==> config.mk <==
export PLATFORM = asap7
export DESIGN_NAME = clock_set_ctrl_flat
export DESIGN_NICKNAME = d
export VERILOG_FILES = /design/src/rtl/clock_set_ctrl_if.sv /design/src/rtl/clock_set_ctrl.sv /design/src/flat_wrapper.sv
export SDC_FILE = /design/constraint.sdc
export NUM_CORES = 1
export LEC_CHECK = 0
export BUFFER_PORTS_ARGS = -buffer_cell BUFx2_ASAP7_75t_R
export CORE_ASPECT_RATIO = 1.1
export CORE_MARGIN = 1.5
export CORE_UTILIZATION = 45
export CORNER = BC
export CTS_BUF_LIST = BUFx4_ASAP7_75t_R BUFx8_ASAP7_75t_R BUFx16f_ASAP7_75t_R
export CTS_CLUSTER_SIZE = 8
export DETAILED_ROUTE_END_ITERATION = 6
export PLACE_DENSITY_LB_ADDON = 0.3
export RECOVER_POWER = 50
export SLEW_MARGIN = 10
export SYNTH_ARGS = -nofsm -noshare
export SYNTH_HDL_FRONTEND = slang
export SYNTH_SLANG_ARGS = --single-unit
==> constraint.sdc <==
# times in ps, capacitances in fF
create_clock -name CLK -period 370 [get_ports CLK]
set_clock_uncertainty 10 [all_clocks]
set_input_delay 18.5 -clock CLK [delete_from_list [all_inputs] [get_ports CLK]]
set_output_delay 18.5 -clock CLK [all_outputs]
set_load 1 [all_outputs]
==> src/rtl/clock_set_ctrl_if.sv <==
// Button and time-display bundle of the 24-hour clock controller.
// The front end drives BIN; the controller drives the time/edit view.
interface clock_set_ctrl_if;
    logic [2:0] BIN;
    logic [4:0] HOUR;
    logic [5:0] MIN;
    logic [5:0] SEC;
    logic [1:0] EDIT;
    logic       BLINK;
    logic       SEC_TICK;

    modport master (
        output BIN,
        input  HOUR, MIN, SEC, EDIT, BLINK, SEC_TICK
    );

    modport slave (
        input  BIN,
        output HOUR, MIN, SEC, EDIT, BLINK, SEC_TICK
    );
endinterface

==> src/rtl/clock_set_ctrl.sv <==
// 24-hour timekeeper with hour/minute set mode and half-second blink.
// Button priority is MODE > SELECT > UP; only one action per cycle.
module clock_set_ctrl #(
    parameter int HALF_DIV = 25000000
) (
    input  logic             CLK,
    input  logic             RST,
    clock_set_ctrl_if.slave  bus
);

    localparam int CW = (HALF_DIV > 1) ? $clog2(HALF_DIV) : 1;
    localparam logic [CW-1:0] LAST = CW'(HALF_DIV - 1);

    typedef enum logic [1:0] {
        RUN,
        SET_HOUR,
        SET_MIN
    } state_t;

    state_t        state;
    logic [CW-1:0] cnt;
    logic          phase;
    logic [4:0]    hour;
    logic [5:0]    min;
    logic [5:0]    sec;
    logic [1:0]    edit;
    logic          blink;
    logic          sec_tick;

    logic mode;
    logic sel;
    logic up;
    logic half;
    logic tick;

    assign mode = bus.BIN[0];
    assign sel  = bus.BIN[1];
    assign up   = bus.BIN[2];
    assign half = (cnt == LAST);
    assign tick = half & phase;

    always_ff @(posedge CLK or posedge RST) begin
        if (RST) begin
            state    <= RUN;
            cnt      <= '0;
            phase    <= 1'b0;
            hour     <= '0;
            min      <= '0;
            sec      <= '0;
            edit     <= 2'b00;
            blink    <= 1'b0;
            sec_tick <= 1'b0;
        end else begin
            sec_tick <= 1'b0;
            if (half) begin
                cnt   <= '0;
                blink <= ~blink;
                phase <= ~phase;
            end else begin
                cnt <= cnt + CW'(1);
            end
            // A mode change restarts the blink so the new field shows first
            if (mode) begin
                cnt   <= '0;
                blink <= 1'b0;
                phase <= 1'b0;
            end
            unique case (state)
                RUN: begin
                    if (mode) begin
                        state <= SET_HOUR;
                        edit  <= 2'b10;
                        sec   <= '0;
                    end else if (tick) begin
                        sec_tick <= 1'b1;
                        if (sec == 6'd59) begin
                            sec <= '0;
                            if (min == 6'd59) begin
                                min  <= '0;
                                hour <= (hour == 5'd23) ? 5'd0 : hour + 5'd1;
                            end else begin
                                min <= min + 6'd1;
                            end
                        end else begin
                            sec <= sec + 6'd1;
                        end
                    end
                end
                SET_HOUR: begin
                    if (mode) begin
                        state <= RUN;
                        edit  <= 2'b00;
                    end else if (sel) begin
                        state <= SET_MIN;
                        edit  <= 2'b01;
                    end else if (up) begin
                        hour <= (hour == 5'd23) ? 5'd0 : hour + 5'd1;
                    end
                end
                SET_MIN: begin
                    if (mode) begin
                        state <= RUN;
                        edit  <= 2'b00;
                    end else if (sel) begin
                        state <= SET_HOUR;
                        edit  <= 2'b10;
                    end else if (up) begin
                        min <= (min == 6'd59) ? 6'd0 : min + 6'd1;
                    end
                end
                default: begin
                    state <= RUN;
                    edit  <= 2'b00;
                end
            endcase
        end
    end

    assign bus.HOUR     = hour;
    assign bus.MIN      = min;
    assign bus.SEC      = sec;
    assign bus.EDIT     = edit;
    assign bus.BLINK    = blink;
    assign bus.SEC_TICK = sec_tick;

endmodule

==> src/flat_wrapper.sv <==
// flat-port wrapper written by rule: the top's interface ports become plain ports
module clock_set_ctrl_flat 
#(
    parameter int HALF_DIV = 25000000
)
  (CLK, RST, bus_BIN, bus_HOUR, bus_MIN, bus_SEC, bus_EDIT, bus_BLINK, bus_SEC_TICK);
  clock_set_ctrl_if bus_i ();
  input  logic CLK;
  input  logic RST;
  input wire logic [$bits(bus_i.BIN)-1:0] bus_BIN;
  output wire logic [$bits(bus_i.HOUR)-1:0] bus_HOUR;
  output wire logic [$bits(bus_i.MIN)-1:0] bus_MIN;
  output wire logic [$bits(bus_i.SEC)-1:0] bus_SEC;
  output wire logic [$bits(bus_i.EDIT)-1:0] bus_EDIT;
  output wire logic [$bits(bus_i.BLINK)-1:0] bus_BLINK;
  output wire logic [$bits(bus_i.SEC_TICK)-1:0] bus_SEC_TICK;
  assign bus_i.BIN = bus_BIN;
  assign bus_HOUR = bus_i.HOUR;
  assign bus_MIN = bus_i.MIN;
  assign bus_SEC = bus_i.SEC;
  assign bus_EDIT = bus_i.EDIT;
  assign bus_BLINK = bus_i.BLINK;
  assign bus_SEC_TICK = bus_i.SEC_TICK;
  clock_set_ctrl #(.HALF_DIV(HALF_DIV)) u_core (.CLK(CLK), .RST(RST), .bus(bus_i));
endmodule
==> flow_summary.json, run 1 <==
{
  "place_ws_ps": 81.94,
  "synth.yosys.warnings": 1,
  "diodes": 0,
  "fin_crit_ps": 291.3,
  "irDropWorstVdd_v": 0.003037,
  "drive_above_1_share": 0.2627,
  "grt_pass1_vias": 2254,
  "track_usage": 0.05347,
  "route.vias.total": 2400,
  "dr.pass1.iters": 2,
  "viasPerCell": 6.250,
  "core_area_sq_um": 77.33,
  "die_w_um": 11.49,
  "ff2ff_path_depth": 6,
  "yosys_register_bits": 47,
  "synth.distinct_cells": 28,
  "gp_congestion": 0.5281,
  "ys.flop_type": "DFFASRHQNx1",
  "cp.arrival_ps": 312,
  "setup_viol": 0,
  "yosysSeqAreaShare": 0.4998,
  "rsz0062_at_grt": "false",
  "cts_tree": "done",
  "row_count": 34,
  "startpoint": "u_core.cnt[0]",
  "timing.final.max_slew_violations": 0,
  "grt-ovfl-total": 0,
  "required_ps": 390,
  "fin_ws_ps": 78.73,
  "port-buffer-count": 25,
  "cts_setup_buffers": 0,
  "cts_htree_levels": 2,
  "cts_sinks": 47,
  "dp_cells": 374,
  "crit_path_end_kind": "register",
  "drc": 0,
  "initial_utilization": 0.4610,
  "outcome": "completed",
  "cp_max_fo": 6,
  "syn_area_sq_um": 35.65,
  "leakagePower_nw": 18.85,
  "drtIter0Drc": 78,
  "die-area_sq_um": 141.7,
  "r2r-start": "u_core.cnt[0]",
  "path_clk_slew_ps": 22,
  "synthTopCellsByArea": "DFFASRHQNx1 (50%), OAI21x1 (4.9%), AND3x1 (4.7%), OR3x1 (4.4%), XOR2x2 (4.0%)",
  "dp_hpwl_um": 455.4,
  "wirelength_um": 604,
  "cts_root_buf": "BUFx4",
  "clock_latency_ps": 43,
  "min_period_over_period": 0.7872,
  "ant_nets": 0,
  "cts_buffers": 5,
  "path_class": "register to register",
  "synth_top_cell_area_share": 0.4998,
  "synth.most_common_cell": "DFFASRHQNx1",
  "maxCapViolCount": 0,
  "drt-wirelength-per-cell_um": 1.573,
  "cts_buffer_depth": 2,
  "tightest_slew_ps": 160.8,
  "area_growth_pct": 17.79,
  "grt_pass1_wl_mm": 1.025,
  "grt_max_degree": 28,
  "layout.nets": 320,
  "worstHoldPathCells": 4,
  "worstHoldStart": "bus_BIN[0]",
  "max_freq_ghz": 3.433,
  "hold_class": "input pin to register",
  "syn_inst": 240,
  "die_height_um": 12.34,
  "ys_async_sr_fraction": 1.000,
  "hold_viol": 0,
  "postCtsResizedCells": 0,
  "stdcell_count": 384,
  "setup_tns_ps": 0,
  "pin_count": 26,
  "slew_headroom": 0.4975,
  "synth_area_per_cell_sq_um": 0.1485,
  "cp-start-kind": "register",
  "power_density_nw_per_um2": 9909,
  "synth_commonest_cells": "DFFASRHQNx1 (47), INVx1 (30), AND3x1 (19), OR3x1 (18), AND2x2 (16)",
  "yosysTopAreaCell": "DFFASRHQNx1"
}
-- sequential cells by signal (all words and copies together) (netlist names) --
register and cells:
u_core.bus.SEC 6, u_core.bus.SEC_TICK 1, u_core.phase 1, u_core.bus.EDIT 1, u_core.cnt 25, u_core.state 1
u_core.bus.MIN 6, u_core.bus.HOUR 5, u_core.bus.BLINK 1
-- layout make-up --
class                      count  area [sq um]
clock buffer                   5        0.5103
clock inverter                 3        0.2333
fill                         423         35.34
inverter                      30         1.312
multi-input combinational    156         16.04
sequential                    47         17.82
tap                           68         1.983
tie                           47         2.056
timing repair buffer          28         2.041
-- through the flow --
stage	hold WS [ps]	total power [mW]	instance area (sq um)	utilization
floorplan	20.76	0.2812	37.66	-
global placement	28.09	0.3160	41.12	0.5317
detailed placement	28.21	0.3179	41.12	0.5317
CTS	0.1570	0.4188	42.01	0.5432
global route	2.050	0.4328	41.99	0.5430
finish	0.2211	0.4161	41.99	0.5430
-- power by group --
part	internal (mW)	switching [mW]	total, mW
Clock	0.0373	0.0659	0.103
Sequential	0.160	0.0282	0.189
Combinational	0.0615	0.0629	0.124
Total	0.259	0.157	0.416
-- cell usage in the layout (no fill, tap or decap) --
cell type	count
OR5x1	7
AND2x2	16
AND5x1	1
NOR3x1	1
AND3x2	1
OR4x2	1
AO21x1	12
AO221x1	1
INVx4	1
INVx1	30
XNOR2x2	5
XOR2x2	9
NAND2x1	13
AO32x1	1
OR3x1	18
AND3x1	19
BUFx2	28
OA22x2	1
OAI21x1	15
OR2x2	7
XNOR2x1	1
OR3x2	1
TIEHIx1	47
DFFASRHQNx1	47
OA21x2	6
NOR2x1	5
BUFx4	5
AOI21x1	2
INVx3	2
AND4x1	2
OR4x1	11
-- critical path: stages (launching register included) --
cell and delay, ps:
DFFASRHQNx1 56, OR5x1 47, OR5x1 48, OR4x1 43
OR3x1 31, XOR2x2 27, AND2x2 14
-- logic make-up (layout without fill, tap and decap cells) --
family          Yosys count  in the layout  synth area share
compound gates           38             38            0.1137
xor+xnor                 15             15           0.06789
buf+inv                  36             66           0.04908
flops                    47             47            0.4998
other cells               1             47          0.001227
simple gates            103            103            0.2683
-- final timing paths --
path	end	slack, ps
worst max-delay path	u_core.cnt[16]	79
worst min-delay path	u_core.bus.SEC[1]	0.2
worst max register to register	u_core.cnt[16]	79
worst min register to register	u_core.bus.HOUR[4]	29
max in group asynchronous	u_core.cnt[11]	261
min in group asynchronous	u_core.bus.SEC_TICK	3
-- metal layers --
metal	track usage	up-vias	wire, um
M5	0.01290	0	17
M1	-	919	-
M6	0	0	0
M2	0.1168	1361	238
M3	0.1111	101	306
M7	0	-	0
M4	0.01886	19	42
-- repair_timing --
| item | 4_1_cts | 5_1_grt |
|---|---|---|
| hold endpoints to repair | 5 | 0 |
| setup endpoints to repair | 0 | 0 |
| hold buffers | 2 | 0 |
No activity file was read; power rests on OpenSTA's default activity.
==> inputs of run 2 (changes only) <==
ABC_AREA = 1   (was not set)
clock period = 248 ps   (was 370 ps; I/O delays follow)
==> run 2 against run 1 <==
Sequential power is 34% higher. Largest cell class is now multi-input gates. Worst setup slack lost 57 ps. Sequential share of layout area is 7.4 points lower. Critical path depth up 2. Count of clock-buffer cells in the layout up 2. Power increased by 53%. Synthesized cell count rose by 36%. Register-to-register slack got worse by 57 ps. Largest power group unchanged. Non-clock buffer count rose by 7. Worst hold slack improved by 6.1 ps. Maximum frequency rose by 29%. Highest routed layer unchanged. Die area rose by 17%.
==> flow_summary.json, run 2 <==
{
  "area_growth_pct": 16.33,
  "cts_htree_levels": 2,
  "wl_m2_um": 305,
  "crit_path_end_kind": "register",
  "port-buffer-count": 25,
  "cts_root_buf": "BUFx4",
  "setup_viol": 0,
  "clock_latency_ps": 43,
  "path_class": "register to register",
  "cts_buffer_depth": 2,
  "syn_inst": 327,
  "rsz0062_at_grt": "false",
  "stdcell_count": 486,
  "fin_crit_ps": 226.3,
  "timing.final.max_slew_violations": 0,
  "grt-ovfl-total": 0,
  "cts_tree": "done",
  "cp_slowest_cell": "DFFASRHQNx1",
  "route.vias.total": 2876,
  "maxCapViolCount": 0,
  "die-area_sq_um": 165.4,
  "crit_top_cell": "NOR2x2",
  "multiInputGateArea_sq_um": 22.72,
  "hold_class": "input pin to register",
  "drive_above_1_share": 0.2646,
  "cts_sinks": 47,
  "cp-start-kind": "register",
  "max_freq_ghz": 4.419,
  "tightest_slew_ps": 154.3,
  "synthTopCellsByArea": "DFFASRHQNx1 (41%), NOR2x1 (7.0%), NAND2x1 (6.4%), AND3x1 (5.4%), INVx1 (5.2%)",
  "synth_commonest_cells": "INVx1 (52), DFFASRHQNx1 (47), NOR2x1 (35), NAND2x1 (32), AND3x1 (27)",
  "power_density_nw_per_um2": 12490,
  "num-fill-cells": 514,
  "gp_congestion": 0.5227,
  "grt_pass1_wl_mm": 1.243,
  "cp_slowest_stage_delay_ps": 56,
  "viasPerCell": 5.918,
  "synth.most_common_cell": "INVx1",
  "dp_cells": 473,
  "cts_setup_buffers": 0,
  "largest_reg_flops": 25,
  "design_area_sq_um": 50.88,
  "required_ps": 268,
  "mostFrequentLayoutCell": "INVx1",
  "yosysSeqAreaShare": 0.4073,
  "die_w_um": 12.40,
  "ant_nets": 0,
  "hold_buffers": 5,
  "wirelength_um": 719,
  "synth_top_cell_area_share": 0.4073,
  "final_cell_mix": "INVx1 (53), DFFASRHQNx1 (47), TIEHIx1 (47), NOR2x1 (35)",
  "dr.pass1.iters": 3,
  "row_count": 37,
  "pin_count": 26,
  "wl_m4_um": 32,
  "cp.arrival_ps": 246,
  "drc": 0,
  "cp_max_fo": 16,
  "leakagePower_nw": 24.58,
  "slew_headroom": 0.5178,
  "initial_utilization": 0.4687,
  "min_period_over_period": 0.9125,
  "dp_hpwl_um": 554.7,
  "cts_buffers": 5,
  "yosys_register_bits": 47,
  "drt-wirelength-per-cell_um": 1.479,
  "track_usage": 0.05551,
  "final-seq-area_sq_um": 17.82,
  "final_util": 0.5452,
  "syn_area_sq_um": 43.74,
  "hold_viol": 0,
  "synth.yosys.warnings": 1,
  "core_area_sq_um": 93.33,
  "top_register": "u_core.cnt",
  "layout.nets": 416,
  "setup_tns_ps": 0,
  "drtIter0Drc": 34,
  "irDropWorstVdd_v": 0.004125,
  "synth.distinct_cells": 34,
  "ys_async_sr_fraction": 1.000,
  "die_height_um": 13.34,
  "dr_wl_m3_um": 369,
  "crit_chain": "NOR2x2 > NAND2x2 > NOR2x1 > NAND2x1 > NOR2x2 > NOR2x2 > AND2x2 > AND2x2",
  "outcome": "completed",
  "synth_area_per_cell_sq_um": 0.1338,
  "yosysTopAreaCell": "DFFASRHQNx1",
  "ys.flop_type": "DFFASRHQNx1",
  "dpl_cell_area_sq_um": 49.79,
  "path_clk_slew_ps": 20,
  "diodes": 0,
  "grt_max_degree": 48,
  "grt_pass1_vias": 2800,
  "postCtsResizedCells": 0
}
==> run 2: final cells by class <==
| type | instances | area share |
|---|---|---|
| Clock buffer | 7 | 0.01404 |
| Tap cell | 74 | 0.04241 |
| Timing Repair Buffer | 35 | 0.05100 |
| Multi-Input combinational cell | 215 | 0.4464 |
| Inverter | 60 | 0.05444 |
| Tie cell | 47 | 0.04040 |
| Clock inverter | 1 | 0.001146 |
| Sequential cell | 47 | 0.3501 |
==> run 2: path summary, 6_finish.rpt <==
kind                                 from            endpoint  slack [ps]  cells past startpoint
setup / recovery           u_core.cnt[12]      u_core.cnt[23]          22                      8
hold / removal                 bus_BIN[0]       u_core.cnt[7]           6                      4
setup reg to reg           u_core.cnt[12]      u_core.cnt[23]          22                      8
hold reg to reg            u_core.cnt[21]      u_core.cnt[21]          29                      1
max in group asynchronous             RST      u_core.cnt[24]         182                      4
min in group asynchronous             RST  u_core.bus.HOUR[0]          17                      4
==> run 2: cell families after synthesis <==
family,synth area share
AOI/OAI and AO/OA,0.1260
DFF,0.4073
other,0.001000
buffers and inverters,0.07233
and+or+nand+nor,0.3597
xor gates and xnor gates,0.03367
==> run 2: per-layer routing <==
| layer | global-route usage | vias up | part of all wire |
|---|---|---|---|
| M4 | 0.01270 | 18 | 0.045 |
| M6 | 0 | 0 | 0 |
| M3 | 0.1179 | 105 | 0.51 |
| M7 | 0 | - | 0 |
| M1 | - | 1154 | - |
| M2 | 0.1266 | 1599 | 0.42 |
| M5 | 0.01176 | 0 | 0.015 |
==> run 2: through the flow <==
stage | total power [mW] | hold WS, ps | setup WS (ps)
floorplan | 0.4314 | 7.770 | 36.96
global placement | 0.4818 | 20.98 | 28.93
detailed placement | 0.4836 | 20.91 | 25.94
CTS | 0.6423 | 3.798 | 22.69
global route | 0.6628 | 6.928 | 14.32
finish | 0.6358 | 6.370 | 21.69
==> run 2: where the power goes <==
group / internal [mW] / switching [mW]
combinational: 0.107 / 0.117
clock: 0.0689 / 0.0900
sequential: 0.220 / 0.0329
total: 0.396 / 0.240
==> run 2: worst max-delay path, delay by kind of cell (launching register included) <==
family        cells  cell delay [ps]
flops             1               56
simple gates      8              143
==> inputs of run 3 (changes only) <==
RECOVER_POWER = 100   (was 50)
==> run 3 against run 2 <==
Cell area down 0.83%. Non-clock buffer count unchanged. First-iteration DRC count up 21%. Largest cell class unchanged. Critical path type unchanged. Register-to-register slack worse by 6 ps. Worst setup slack worse by 5.6 ps. Via count up 0.45%. Worst hold slack better by 0.30 ps.
==> flow_summary.json, run 3 (synthesis results as in run 2) <==
{
  "cts_tree": "done",
  "fin_ws_ps": 16.12,
  "drive_above_1_share": 0.2427,
  "cp.arrival_ps": 252,
  "cts_buffers": 5,
  "cts_root_buf": "BUFx4",
  "cp-start-kind": "register",
  "area_growth_pct": 15.37,
  "die_height_um": 13.34,
  "hold_viol": 0,
  "worstHoldStart": "bus_BIN[1]",
  "path_clk_slew_ps": 21,
  "worstHoldPathCells": 5,
  "ant_nets": 0,
  "cts_htree_levels": 2,
  "r2r_end": "u_core.cnt[22]",
  "grt_max_degree": 48,
  "grt-ovfl-total": 0,
  "dr.pass1.iters": 2,
  "hold_class": "input pin to register",
  "ff2ff_path_depth": 9,
  "drc": 0,
  "final_cell_mix": "INVx1 (54), DFFASRHQNx1 (47), TIEHIx1 (47), NOR2x1 (37), NAND2x1 (35)",
  "layout.nets": 416,
  "r2r_slack_ps": 16,
  "place_ws_ps": 25.94,
  "initial_utilization": 0.4687,
  "min_to": "u_core.state[0]",
  "fin_crit_ps": 231.9,
  "port-buffer-count": 25,
  "rsz0062_at_grt": "false",
  "cp_max_fo": 7,
  "die_w_um": 12.40,
  "dp_hpwl_um": 554.7,
  "row_count": 37,
  "clock_latency_ps": 43,
  "largest_reg_flops": 25,
  "diodes": 0,
  "cts_sinks": 47,
  "cts_setup_buffers": 0,
  "required_ps": 268,
  "dr_wl_m3_um": 371,
  "gp_congestion": 0.5227,
  "maxCapViolCount": 0,
  "slew_headroom": 0.5166,
  "die-area_sq_um": 165.4,
  "wl_m2_um": 303,
  "drt-wirelength-per-cell_um": 1.486,
  "irDropWorstVdd_v": 0.004068,
  "leakagePower_nw": 24.17,
  "postCtsResizedCells": 0,
  "setup_tns_ps": 0,
  "max_freq_ghz": 4.313,
  "r2r-start": "u_core.cnt[2]",
  "wirelength_um": 722,
  "cts_buffer_depth": 2,
  "grt_pass1_vias": 2800,
  "hold_buffers": 5,
  "core_area_sq_um": 93.33,
  "tightest_slew_ps": 154.7,
  "route.vias.total": 2889,
  "final-seq-area_sq_um": 17.82,
  "outcome": "completed",
  "setup_viol": 0,
  "multiInputGateArea_sq_um": 22.32,
  "crit_path_end_kind": "register",
  "mostFrequentLayoutCell": "INVx1",
  "num-fill-cells": 521,
  "power_density_nw_per_um2": 12570,
  "min_period_over_period": 0.9350,
  "hold_slack_ps": 6.674,
  "drtIter0Drc": 41,
  "viasPerCell": 5.944,
  "timing.final.max_slew_violations": 0,
  "top_register": "u_core.cnt",
  "wl_m4_um": 36,
  "pin_count": 26,
  "track_usage": 0.05551,
  "path_class": "register to register",
  "grt_pass1_wl_mm": 1.243
}
==> run 3: changes by cell type in the layout (fill, tap and decap cells not counted), moves of 2 or more <==
cell,change
AND3x1,+2
NAND2x1,+3
AND3x2,-2
NOR2x1,+2
NAND2x2,-3
NOR2x2,-2
==> run 3: how the worst max path moves through the flow <==
stage | from | endpoint | slack [ps]
3_3_place_gp | u_core.cnt[12] | u_core.cnt[12] | 29
6_report | u_core.cnt[2] | u_core.cnt[22] | 16
2_1_floorplan | u_core.cnt[11] | u_core.bus.MIN[5] | 37
3_5_place_dp | u_core.cnt[12] | u_core.cnt[12] | 26
4_1_cts | u_core.cnt[18] | u_core.cnt[12] | 23
5_1_grt | u_core.cnt[18] | u_core.cnt[12] | 8
==> run 3: power breakdown <==
group	internal (mW)	total [mW]	switching, mW
Sequential	0.220	0.253	0.0328
Clock	0.0689	0.160	0.0912
Combinational	0.105	0.221	0.116
==> run 3: metal layers <==
| layer | global-route usage | vias up | share of wire |
|---|---|---|---|
| M6 | 0 | 0 | 0 |
| M7 | 0 | - | 0 |
| M3 | 0.1179 | 112 | 0.51 |
| M2 | 0.1266 | 1607 | 0.42 |
| M1 | - | 1154 | - |
| M5 | 0.01176 | 0 | 0.014 |
| M4 | 0.01270 | 16 | 0.050 |
==> run 3: critical path: stages, from the launching register on <==
cell and delay, ps:
DFFASRHQNx1 53, NOR2x1 17, NAND2x2 19, NOR2x1 20, AND3x1 23, NAND2x2 17
INVx3 10, NAND2x1 15, AND2x2 16, OA21x2 15
==> run 3: cell type report <==
| class | count | share of cell area |
|---|---|---|
| Clock buffer | 7 | 0.01416 |
| Sequential cell | 47 | 0.3531 |
| Inverter | 60 | 0.05461 |
| Tap cell | 74 | 0.04276 |
| Timing Repair Buffer | 35 | 0.05114 |
| Tie cell | 47 | 0.04074 |
| Clock inverter | 1 | 0.001156 |
| Multi-Input combinational cell | 215 | 0.4424 |
==> run 3: metrics by stage <==
stage                     total power, mW  cell area (sq um)  cells  utilization
after floorplan                    0.4314              45.75    373            -
after global placement             0.4818              49.79    473       0.5335
after detailed placement           0.4836              49.79    473       0.5335
after CTS                          0.6423              50.93    486       0.5457
after global routing               0.6598              50.46    486       0.5407
final                              0.6340              50.46    486       0.5407
